**src/rtl/decoder_nx_scan.sv**
```systemverilog
// decoder_nx_scan: registered N-to-2**N one-hot decoder.
// Direct mode decodes each accepted select code (valid/ready handshake).
// Scan mode walks a single active bit across all outputs, holding each
// output for dwell+1 cycles.
// Optional build macro DECODER_ONESHOT_EN: scan makes a single pass, then
// clears d and pulses done for one cycle.
module decoder_nx_scan #(
    parameter int unsigned N       = 3,
    parameter int unsigned DWELL_W = 8
) (
    input  logic               clk,
    input  logic               rst_n,
    input  logic               en,
    input  logic               mode,
    input  logic               i_valid,
    output logic               i_ready,
    input  logic [N-1:0]       i,
    input  logic [DWELL_W-1:0] dwell,
    output logic [2**N-1:0]    d,
    output logic               d_valid
`ifdef DECODER_ONESHOT_EN
    ,
    output logic               done
`endif
);

    localparam int unsigned W = 2**N;

    typedef enum logic [1:0] {
        IDLE   = 2'd0,
        DIRECT = 2'd1,
        SCAN   = 2'd2
    } state_t;

    state_t             state_q;
    state_t             state_d;
    logic [N-1:0]       idx_q;
    logic [N-1:0]       idx_inc;
    logic [DWELL_W-1:0] cnt_q;
    logic [W-1:0]       onehot_sel;
    logic [W-1:0]       onehot_next;
`ifdef DECODER_ONESHOT_EN
    logic               finished_q;
`endif

    // State register
    always_ff @(posedge clk or negedge rst_n) begin
        if (!rst_n) begin
            state_q <= IDLE;
        end else begin
            state_q <= state_d;
        end
    end

    // Next state follows en/mode directly every cycle
    always_comb begin
        state_d = IDLE;
        if (en) begin
            state_d = mode ? SCAN : DIRECT;
        end
    end

    // Handshake output: ready only while sitting in DIRECT
    always_comb begin
        i_ready = (state_q == DIRECT);
    end

    // One-hot codes for the select input and the next scan position
    always_comb begin
        idx_inc     = idx_q + N'(1);
        onehot_sel  = W'(1) << i;
        onehot_next = W'(1) << idx_inc;
    end

    // Output datapath. Actions key off the state being entered (state_d) so
    // that entry clears/loads and en drops take effect on the very next edge;
    // comparing against state_q detects entry versus staying.
    always_ff @(posedge clk or negedge rst_n) begin
        if (!rst_n) begin
            d       <= '0;
            d_valid <= 1'b0;
            idx_q   <= '0;
            cnt_q   <= '0;
`ifdef DECODER_ONESHOT_EN
            done       <= 1'b0;
            finished_q <= 1'b0;
`endif
        end else begin
`ifdef DECODER_ONESHOT_EN
            done <= 1'b0;
`endif
            case (state_d)
                DIRECT: begin
                    idx_q <= '0;
                    cnt_q <= '0;
`ifdef DECODER_ONESHOT_EN
                    finished_q <= 1'b0;
`endif
                    if (state_q != DIRECT) begin
                        d       <= '0;
                        d_valid <= 1'b0;
                    end else if (i_valid && i_ready) begin
                        d       <= onehot_sel;
                        d_valid <= 1'b1;
                    end
                end
                SCAN: begin
                    if (state_q != SCAN) begin
                        idx_q   <= '0;
                        cnt_q   <= dwell;
                        d       <= W'(1);
                        d_valid <= 1'b1;
`ifdef DECODER_ONESHOT_EN
                        finished_q <= 1'b0;
`endif
                    end
`ifdef DECODER_ONESHOT_EN
                    else if (finished_q) begin
                        d       <= '0;
                        d_valid <= 1'b0;
                    end
`endif
                    else if (cnt_q != '0) begin
                        cnt_q <= cnt_q - DWELL_W'(1);
                    end
`ifdef DECODER_ONESHOT_EN
                    else if (&idx_q) begin
                        d          <= '0;
                        d_valid    <= 1'b0;
                        done       <= 1'b1;
                        finished_q <= 1'b1;
                    end
`endif
                    else begin
                        idx_q   <= idx_inc;
                        cnt_q   <= dwell;
                        d       <= onehot_next;
                        d_valid <= 1'b1;
                    end
                end
                default: begin
                    d       <= '0;
                    d_valid <= 1'b0;
                    idx_q   <= '0;
                    cnt_q   <= '0;
`ifdef DECODER_ONESHOT_EN
                    finished_q <= 1'b0;
`endif
                end
            endcase
        end
    end

endmodule

```
**config.mk**
```make
export PLATFORM = asap7
export DESIGN_NAME = decoder_nx_scan
export DESIGN_NICKNAME = d
export VERILOG_FILES = /design/src/rtl/decoder_nx_scan.sv
export SDC_FILE = /design/constraint.sdc
export NUM_CORES = 1
export LEC_CHECK = 0
export BUFFER_PORTS_ARGS = -buffer_cell BUFx2_ASAP7_75t_R
export CAP_MARGIN = 25
export CORE_ASPECT_RATIO = 0.7
export CORE_MARGIN = 1.2
export CORE_UTILIZATION = 25
export CORNER = BC
export CTS_CLUSTER_DIAMETER = 50
export DETAILED_ROUTE_END_ITERATION = 10
export PLACE_DENSITY = 0.5
export SLEW_MARGIN = 40
export SYNTH_ARGS = -nofsm -noshare
export SYNTH_HDL_FRONTEND = slang
export SYNTH_SLANG_ARGS = --single-unit
```
**constraint.sdc**
```tcl
# times in ps, capacitances in fF
create_clock -name clk -period 235 [get_ports clk]
set_clock_uncertainty 5 [all_clocks]
set_input_delay 23.5 -clock clk [delete_from_list [all_inputs] [get_ports clk]]
set_output_delay 23.5 -clock clk [all_outputs]
set_load 1 [all_outputs]
```
==> metrics.txt, run 1 <==
status complete, no violations; Reg2Reg Setup Slack 21 ps; Root Buffer BUFx2; Period minus WS final 214 ps; DIE AREA 123 µm²; antenna cells 0; critical path's top delay family compound AO/OA/AOI/OAI gates; final setup fails 0; register bit total from synthesis 22; crit path DAT 232 ps; Crit Path Max Fanout 17; num rows 26; Worst-path clk slew 26 ps; RR Startpoint cnt_q[4]$_DFF_PN0_; first-pass GRT wire length approximately 600 µm; Max IR drop VDD 2.76 mV; IO Port Bufs 25; critical path type reg2reg; largest net degree at the start of global routing 23; fin crit share 0.909; final wirelength 373 µm; DIE WIDTH 12.7 µm; Crit path buffers/inverters 1; Mean Syn Cell Area 0.140 µm²; Final Hold Vio Count 0; Post-Syn Area ~19 µm²; 1st-iter DRT viols 27; worst hold-check path type in2async; Vert. Die Dim around 9.6 µm; commonest cells after routing, fill and taps aside BUFx2 (30), DFFASRHQNx1 (22), TIEHIx1 (22), INVx1 (20); vias after detailed routing 1356; startpoint types flop; Final GP Congestion 0.518; vias per cell 5.72; Worst-Skew Late Latency 35 ps; TNS Setup 0 ps; RR Endpoint d[4]$_DFFE_PN0P_; # DRC 0; final global-route overflow total 0; Synth Instances ~130; critical-path cell list AND4x2 > AO211x2 > OAI22x1 > BUFx3 > NAND2x1 > OA21x2; unrepaired setup endpoints after global routing no; Routed Antenna Nets 0; vias in the first global route 1219; Worst Path Required 253 ps; synth warn 1; Max Cap Viol 0; worst slew pin tran approximately 74 ps; Leak between 10 and 15 nW; clock sinks 22; CTS max path bufs 2; Synth cell types 28; highest-delay cell along the critical path DFFASRHQNx1; I/O pins 26; ratio of cells with drive above 1 in the final layout 0.389; sequential element share of the synthesized area 0.445; hold_ws roughly 1.7 ps; H-tree depth 1; Rel. slew slack 0.767; core area 72.0 µm²; # resized after CTS 0; Post-DP HPWL between 200 and 300 µm; fmax 4680 MHz; total CTS buffers 3; final slew viol count 0; final net count 203; TritonCTS clock tree built; Reg2Reg Depth 6; most common cell after layout, fill and taps aside BUFx2; overall routing resource usage 0.0390; initial core utilization 0.260; crit path capture type flop; drt first pass iters 2; Layout area overhead 24.5%; DR WL/cell 1.57 µm; CP max stage delay 55 ps; pwr dens 9820 nW/µm²
-- final cells by class --
cell class	count	area, µm²
clock buffers	3	0.219
fillers	377	48.7
inverters	21	0.933
multi-input cells	87	9.11
flip-flops and latches	22	8.34
well taps	52	1.52
tie cells	22	0.962
repair buffers	30	2.23
-- worst max-delay path by stage --
| stage | from | cells after the start | endpoint |
|---|---|---|---|
| floorplan | cnt_q[0]$_DFF_PN0_ | 6 | d[5]$_DFFE_PN0P_ |
| global placement | cnt_q[4]$_DFF_PN0_ | 6 | d[4]$_DFFE_PN0P_ |
| detailed placement | cnt_q[1]$_DFF_PN0_ | 6 | d[4]$_DFFE_PN0P_ |
| CTS | cnt_q[4]$_DFF_PN0_ | 6 | d[4]$_DFFE_PN0P_ |
| global route | cnt_q[4]$_DFF_PN0_ | 6 | d[5]$_DFFE_PN0P_ |
| finish | cnt_q[4]$_DFF_PN0_ | 6 | d[4]$_DFFE_PN0P_ |
-- what timing repair did --
action / in CTS / in global routing
setup buffers: 0 / 0
hold buffers: 1 / 1
endpoints found under the hold margin: 22 / 1
-- layer usage --
layer  vias up  routed length [µm]  GRT usage
M5           0                  17     0.0154
M2         753                 178     0.0976
M3          53                 146     0.0622
M7           -                   0          0
M1         536                   -          -
M6           0                   0          0
M4          14                  30     0.0170
-- logic make-up after synthesis --
group / after synthesis / synth area share
and+or+nand+nor: 48 / 0.234
AOI/OAI and AO/OA: 34 / 0.210
buffers and inverters: 24 / 0.0654
DFF: 22 / 0.445
xor gates and xnor gates: 5 / 0.0428
other: 1 / 0.00234
-- synth_stat cells --
master	number	area share
OR3x1	2	0.0093
NAND2x2	1	0.0078
AO32x1	6	0.037
XNOR2x2	4	0.034
DFFASRHQNx1	22	0.45
BUFx2	2	0.0078
AOI21x1	3	0.019
AND2x2	13	0.061
XOR2x2	1	0.0086
INVx1	20	0.047
AND3x1	11	0.051
AND4x2	3	0.019
OA21x2	13	0.071
AND5x1	1	0.0062
OA211x2	1	0.0062
AO211x2	1	0.012
BUFx6f	1	0.0078
OAI21x1	1	0.0062
OR4x1	1	0.0055
TIEHIx1	1	0.0023
AO21x1	5	0.023
INVx2	1	0.0031
AOI221x1	1	0.011
NAND2x1	10	0.047
AOI22x1	1	0.0078
OAI22x1	1	0.0078
NOR2x1	6	0.028
AO33x2	1	0.0078
-- where the power goes --
part           total (mW)  switching (mW)  internal (mW)
clock network      0.0592          0.0416         0.0176
logic              0.0689          0.0345         0.0344
registers           0.101         0.00627         0.0947
total               0.229          0.0824          0.147
-- flip-flops by register name, summed over array words and instances (netlist names) --
name / count
cnt_q: 8
d: 8
idx_q: 3
state_q: 2
d_valid: 1
-- stage by stage --
stage / utilization / instances / area, µm² / setup slack, ps / total power, mW
final: 0.324 / 237 / 23.3 / 21.4 / 0.229
after CTS: 0.323 / 236 / 23.2 / 22.5 / 0.232
after detailed placement: 0.319 / 232 / 22.9 / 26.7 / 0.172
after floorplan: - / 155 / 19.6 / 21.0 / 0.153
after global placement: 0.319 / 232 / 22.9 / 28.6 / 0.172
after global routing: 0.324 / 237 / 23.3 / 13.9 / 0.241
No activity file was read; power rests on OpenSTA's default activity.
==> inputs of run 2 (changes only) <==
- SETUP_SLACK_MARGIN: not set -> 50.0
==> run 2 against run 1 <==
Net effect: sequential share of layout area fell by 1.7 points; sequential power about the same; combinational power grew 14%; critical endpoint is now d[0]$_DFFE_PN0P_; largest cell class unchanged; sequential cell count unchanged; final cell count increased by 5.5%; total power rose by 4.0%; worst setup slack gained 32 ps; critical path type unchanged; via count increased by 4.3%; global-route usage up 0.20 points; largest power group unchanged.
==> metrics.txt, run 2 (synthesized netlist as in run 1, its figures left out) <==
Root Buffer BUFx2; Reg2Reg Depth 6 (unchanged); M4 routed WL 33 µm (+10%); ratio of cells with drive above 1 in the final layout 0.429 (+0.0401); vias in the first global route 1334 (+9.4%); num rows 26 (unchanged); final wirelength 403 µm (+8.0%); CTS max path bufs 2 (unchanged); fmax 5520 MHz (+18%); M2 WL 181 µm (+1.7%); final core utilization 0.340 (+0.0164); Final GP Congestion 0.525 (+1.5%); final setup fails 0 (unchanged); TritonCTS clock tree built; worst slew pin tran 74.5 ps (+0.0257 ps); IO Port Bufs 25 (unchanged); critical path type reg2reg; initial core utilization 0.260 (unchanged); RR Endpoint d[0]$_DFFE_PN0P_; total CTS buffers 3 (unchanged); Routed Antenna Nets 0 (unchanged); Vert. Die Dim 9.64 µm (unchanged); Finished Layout Cells 250 (+5.5%); Rel. slew slack 0.767 (about the same); RR Startpoint cnt_q[5]$_DFF_PN0_; pwr dens 9720 nW/µm² (-1.0%); vias per cell 5.66 (-1.1%); placed cells 231 (-0.43%); clock sinks 22 (unchanged); commonest cells after routing, fill and taps aside BUFx2 (31), DFFASRHQNx1 (22), TIEHIx1 (22), INVx1 (20), BUFx3 (14); unrepaired setup endpoints after global routing yes; TNS Setup 0 ps (unchanged); overall routing resource usage 0.0411 (+0.00203); design area 24.5 µm² (+5.1%); antenna cells 0 (unchanged); Max Cap Viol 0 (unchanged); Largest regs cnt_q: 8 flops, d: 8 flops, idx_q: 3 flops; Period minus WS final 181 ps (-32.5 ps); DR WL/cell 1.61 µm (+2.4%); final net count 216 (+6.4%); Post-DP HPWL 288 µm (-0.66%); Worst-path clk slew 26 ps (about the same); first-pass GRT wire length 635 µm (+5.8%); Reg2Reg Setup Slack 54 ps (+32 ps); H-tree depth 1 (unchanged); dpl cell area 22.9 µm² (-0.38%); Crit Path Max Fanout 4 (-13); Final Hold Vio Count 0 (unchanged); largest net degree at the start of global routing 23 (unchanged); crit path capture type flop; core area 72.0 µm² (unchanged); DIE WIDTH 12.7 µm (unchanged); final global-route overflow total 0 (unchanged); Leak 13.1 nW (+13%); final slew viol count 0 (unchanged); I/O pins 26 (unchanged); vias after detailed routing 1414 (+4.3%); crit path DAT 200 ps (-32 ps); drt first pass iters 2 (unchanged); Worst Path Required 254 ps (about the same); Layout area overhead 30.8%; fin crit share 0.771 (-0.138); 1st-iter DRT viols 16 (-41%); startpoint types flop; DIE AREA 123 µm² (unchanged); worst hold-check path type in2async; most common cell after layout, fill and taps aside BUFx2; status complete, no violations; Max IR drop VDD 3.21 mV (+16%); Worst-Skew Late Latency 35 ps (about the same); wire length on M3 172 µm (+18%); # DRC 0 (unchanged)
## run 2: worst max path at each step
| stage | slack, ps | start | endpoint |
|---|---|---|---|
| final | 54 | cnt_q[5]$_DFF_PN0_ | d[0]$_DFFE_PN0P_ |
| after global routing | 48 | cnt_q[5]$_DFF_PN0_ | d[0]$_DFFE_PN0P_ |
| after CTS | 51 | cnt_q[4]$_DFF_PN0_ | d[4]$_DFFE_PN0P_ |
| after detailed placement | 26 | cnt_q[6]$_DFF_PN0_ | d[1]$_DFFE_PN0P_ |
| after global placement | 27 | cnt_q[6]$_DFF_PN0_ | d[5]$_DFFE_PN0P_ |
| after floorplan | 23 | cnt_q[0]$_DFF_PN0_ | d[5]$_DFFE_PN0P_ |
## run 2: cell type report
type | count | area [µm²]
Timing Repair Buffer | 43 | 3.41
Tie cell | 22 | 0.962
Tap cell | 52 | 1.52
Sequential cell | 22 | 8.34
Fill cell | 380 | 47.5
Inverter | 21 | 0.933
Clock buffer | 3 | 0.219
Multi-Input combinational cell | 87 | 9.11
## run 2: where the power goes
part           total, mW  switching (mW)  leakage (nW)  internal [mW]
registers         0.0996         0.00486          2.29         0.0947
clock network     0.0601          0.0425         0.130         0.0176
logic             0.0785          0.0378          10.7         0.0407
## run 2: worst max-delay path, stage by stage, from the launching register on
cell and delay (ps):
DFFASRHQNx1 49, AND4x2 31, AO211x2 24, OAI22x1 14, BUFx3 21, NAND2x1 8
OA21x2 16
## run 2: layer usage
metal,global-route usage,share of wire,vias to the layer above
M7,0,0,-
M6,0,0,0
M3,0.0710,0.43,76
M5,0.0140,0.037,0
M4,0.0160,0.082,13
M1,-,-,562
M2,0.0999,0.45,763
## run 2: what timing repair did
item                                    4_1_cts  5_1_grt
hold buffers                                  2        0
gates resized for setup                       3        1
pin swaps                                     1        4
setup buffers                                 8        4
cloned                                        0        2
endpoints found under the setup margin        9        8
endpoints found under the hold margin        23        0
## run 2: stage by stage
stage | setup slack, ps | power, mW | hold WS [ps]
2_1_floorplan | 23.4 | 0.153 | 1.60
4_1_cts | 50.8 | 0.236 | 1.15
5_1_grt | 48.2 | 0.248 | 1.09
3_5_place_dp | 25.5 | 0.172 | 31.2
6_report | 53.9 | 0.238 | 0.0439
3_3_place_gp | 26.8 | 0.172 | 31.3
==> inputs of run 3 (changes only) <==
- ABC_AREA: not set -> 1
- PLACE_DENSITY: 0.5 -> 0.51
- clock period: 235 -> 160 ps (I/O delays scaled with it)
==> run 3 against run 2 <==
Net effect: the flow now finishes with violations (setup timing); area after synthesis up 24%; sequential cell count did not move; synthesized cell count rose by 34%; die area rose by 19%; total power grew 86%; register-to-register slack got worse by 61 ps; routed wire length is 21% higher; global-route usage rose by 0.28 points; via count rose by 26%; non-clock buffer count up 44; utilization up 3.7 points; critical endpoint is now d[2]$_DFFE_PN0P_.
==> metrics.txt, run 3 <==
startpoint types flop; Reg2Reg Depth 8 (+2); fin worst setup slack -7.43 ps (-61.3 ps); Crit path buffers/inverters 3 (+2); Root Buffer BUFx4; crit path DAT 190 ps (-10 ps); Worst Setup SP state_q[1]$_DFF_PN0_; Routed Antenna Nets 0 (unchanged); TNS Setup -69.4 ps (-69.4 ps); commonest cells after routing, fill and taps aside BUFx3 (47), BUFx2 (34), NAND2x1 (30), OAI21x1 (28), INVx1 (25); final setup fails 16 (+16); failing checks setup timing; vias per cell 5.17 (-8.7%); initial core utilization 0.259 (-0.000647); fmax 5970 MHz (+8.2%); Max Cap Viol 0 (unchanged); sequential element share of the synthesized area 0.359 (-0.0866); critical-path cell list INVx1 > NAND2x1 > NOR2x2 > INVx1 > AOI21x1 > BUFx3 > OAI21x1 > NAND2x1; Leak 19.6 nW (+50%); Rel. slew slack 0.771 (+0.00414); # DRC 0 (unchanged); crit path capture type flop; DR WL/cell 1.42 µm (-12%); ratio of cells with drive above 1 in the final layout 0.402 (-0.0272); final net count 303 (+40%); first-pass GRT wire length 821 µm (+29%); final global-route overflow total 0 (unchanged); Max IR drop VDD 3.35 mV (+4.5%); Largest regs cnt_q: 8 flops, d: 8 flops, idx_q: 3 flops; Most used DFF post-synth DFFASRHQNx1; Period minus WS final 167 ps (-13.7 ps); Mean Syn Cell Area 0.130 µm² (-7.1%); DIE WIDTH 13.9 µm (+9.3%); total CTS buffers 3 (unchanged); I/O pins 26 (unchanged); TritonCTS clock tree built; count leader, synth NAND2x1; Vert. Die Dim 10.5 µm (+8.6%); register area 8.34 µm² (unchanged); hold_ws 1.15 ps (+1.10 ps); IO Port Bufs 25 (unchanged); Post-Syn Area 23.2 µm² (+24%); Worst Path Required 182 ps (-71 ps); Crit Path Max Fanout 4 (unchanged); clock sinks 22 (unchanged); Reg2Reg Setup Slack -7 ps (-61 ps); worst hold-check path type in2reg; Finished Layout Cells 344 (+38%); H-tree depth 1 (unchanged); Final GP Congestion 0.543 (+3.3%); footprint of the multi-input gates 13.3 µm² (+45%); final wirelength 489 µm (+21%); Worst-path clk slew 19 ps (-8 ps); synth warn 1 (unchanged); vias in the first global route 1721 (+29%); Post-synth ARST share 1.00 (unchanged); Worst-Skew Late Latency 39 ps (+4 ps); register bit total from synthesis 22 (unchanged); Synth cell types 23 (-18%); highest-delay cell along the critical path DFFASRHQNx1; Crit path depth 8 (+2); overall routing resource usage 0.0438 (+0.00277); worst slew pin tran 73.2 ps (-1.33 ps); status complete, but fails checks; unrepaired setup endpoints after global routing yes; most common cell after layout, fill and taps aside BUFx3; overall power 443 µW (+86%); Final Hold Vio Count 0 (unchanged); critical path's top delay family flip-flops; antenna cells 0 (unchanged); final core utilization 0.377 (+0.0371); RR Endpoint d[2]$_DFFE_PN0P_; worst setup path end d[2]$_DFFE_PN0P_; Synth top area share 0.359 (-0.0866); Synth top cells by count NAND2x1 (31), INVx1 (29), OAI21x1 (28); 1st-iter DRT viols 45 (+29); CTS max path bufs 2 (unchanged); RR Startpoint state_q[1]$_DFF_PN0_; FILL cells 468 (+23%); Synth Instances 179 (+34%); pwr dens 13100 nW/µm² (+35%); largest net degree at the start of global routing 23 (unchanged); Layout area overhead 45.5%; core area 89.6 µm² (+24%); fin crit share 1.05 (+0.276); num rows 29 (+12%); final slew viol count 0 (unchanged); drt first pass iters 2 (unchanged); vias after detailed routing 1777 (+26%); DIE AREA 146 µm² (+19%); largest area contributor in the netlist DFFASRHQNx1; critical path type reg2reg; placed cells 307 (+33%); CP max stage delay 50 ps (about the same); Post-DP HPWL 387 µm (+35%); most area-consuming cells after synthesis DFFASRHQNx1 (36%), OAI21x1 (14%), NAND2x1 (12%)
## run 3: cell types whose count changed in the layout (fill, tap and decap cells not counted), moves of 6 or more
cell / before / now
AND3x1: 11 / 0
NOR2x1: 6 / 18
OAI21x1: 1 / 28
AOI21x1: 3 / 12
NAND3x1: 0 / 7
BUFx3: 14 / 47
AO32x1: 6 / 0
NAND2x1: 10 / 30
OA21x2: 13 / 0
AND2x2: 13 / 2
## run 3: cells by family after synthesis
group	synth area share
and+or+nand+nor	0.298
AOI/OAI and AO/OA	0.228
buffers and inverters	0.0853
DFF	0.359
xor gates and xnor gates	0.0276
other	0.00188
## run 3: tightest hold or removal path, cell delays in order
cell	delay [ps]
BUFx2	17
OAI21x1	10
NAND2x1	10
NAND2x1	6
## run 3: final cells by class
cell class | instances | area share
Multi-Input combinational cell | 118 | 0.392
Sequential cell | 22 | 0.247
Timing Repair Buffer | 87 | 0.221
Tap cell | 58 | 0.0500
Inverter | 33 | 0.0479
Tie cell | 22 | 0.0285
Clock buffer | 4 | 0.0142
## run 3: worst min-delay path by stage
stage | from | to | slack (ps) | depth (start not counted)
after detailed placement | dwell[2] | cnt_q[2]$_DFF_PN0_ | 24 | 3
after floorplan | rst_n | cnt_q[0]$_DFF_PN0_ | -6 | 0
after global routing | i[2] | d[0]$_DFFE_PN0P_ | 2 | 4
after global placement | dwell[2] | cnt_q[2]$_DFF_PN0_ | 23 | 3
final | i[2] | d[0]$_DFFE_PN0P_ | 1 | 4
after CTS | i[2] | d[0]$_DFFE_PN0P_ | 0.4 | 4
## run 3: repair_timing
item | CTS | global route
hold buffers | 19 | 0
setup buffers | 10 | 3
resized for setup | 19 | 2
pin swaps | 2 | 15
gates cloned | 1 | 0
hold endpoints to repair | 31 | 0
endpoints found under the setup margin | 30 | 30
## run 3: report_power, final
part,internal [mW],leakage [nW],switching (mW)
Clock,0.0732,0.381,0.0660
Sequential,0.134,2.28,0.00536
Combinational,0.0748,16.9,0.0899
Total,0.282,19.6,0.161
## run 3: per-layer routing
metal	global-route usage	up-vias	wire length, µm
M1	-	746	-
M2	0.119	951	247
M3	0.0686	65	186
M4	0.0133	15	35
M5	0.0144	0	19
M6	0	0	0
M7	0	-	0
## run 3: through the flow
step	area, µm²	setup slack [ps]
2_1_floorplan	24.4	-40.3
4_1_cts	33.5	-7.02
3_3_place_gp	30.1	-5.22
3_5_place_dp	30.1	-4.71
6_report	33.8	-7.43
5_1_grt	33.8	-14.4
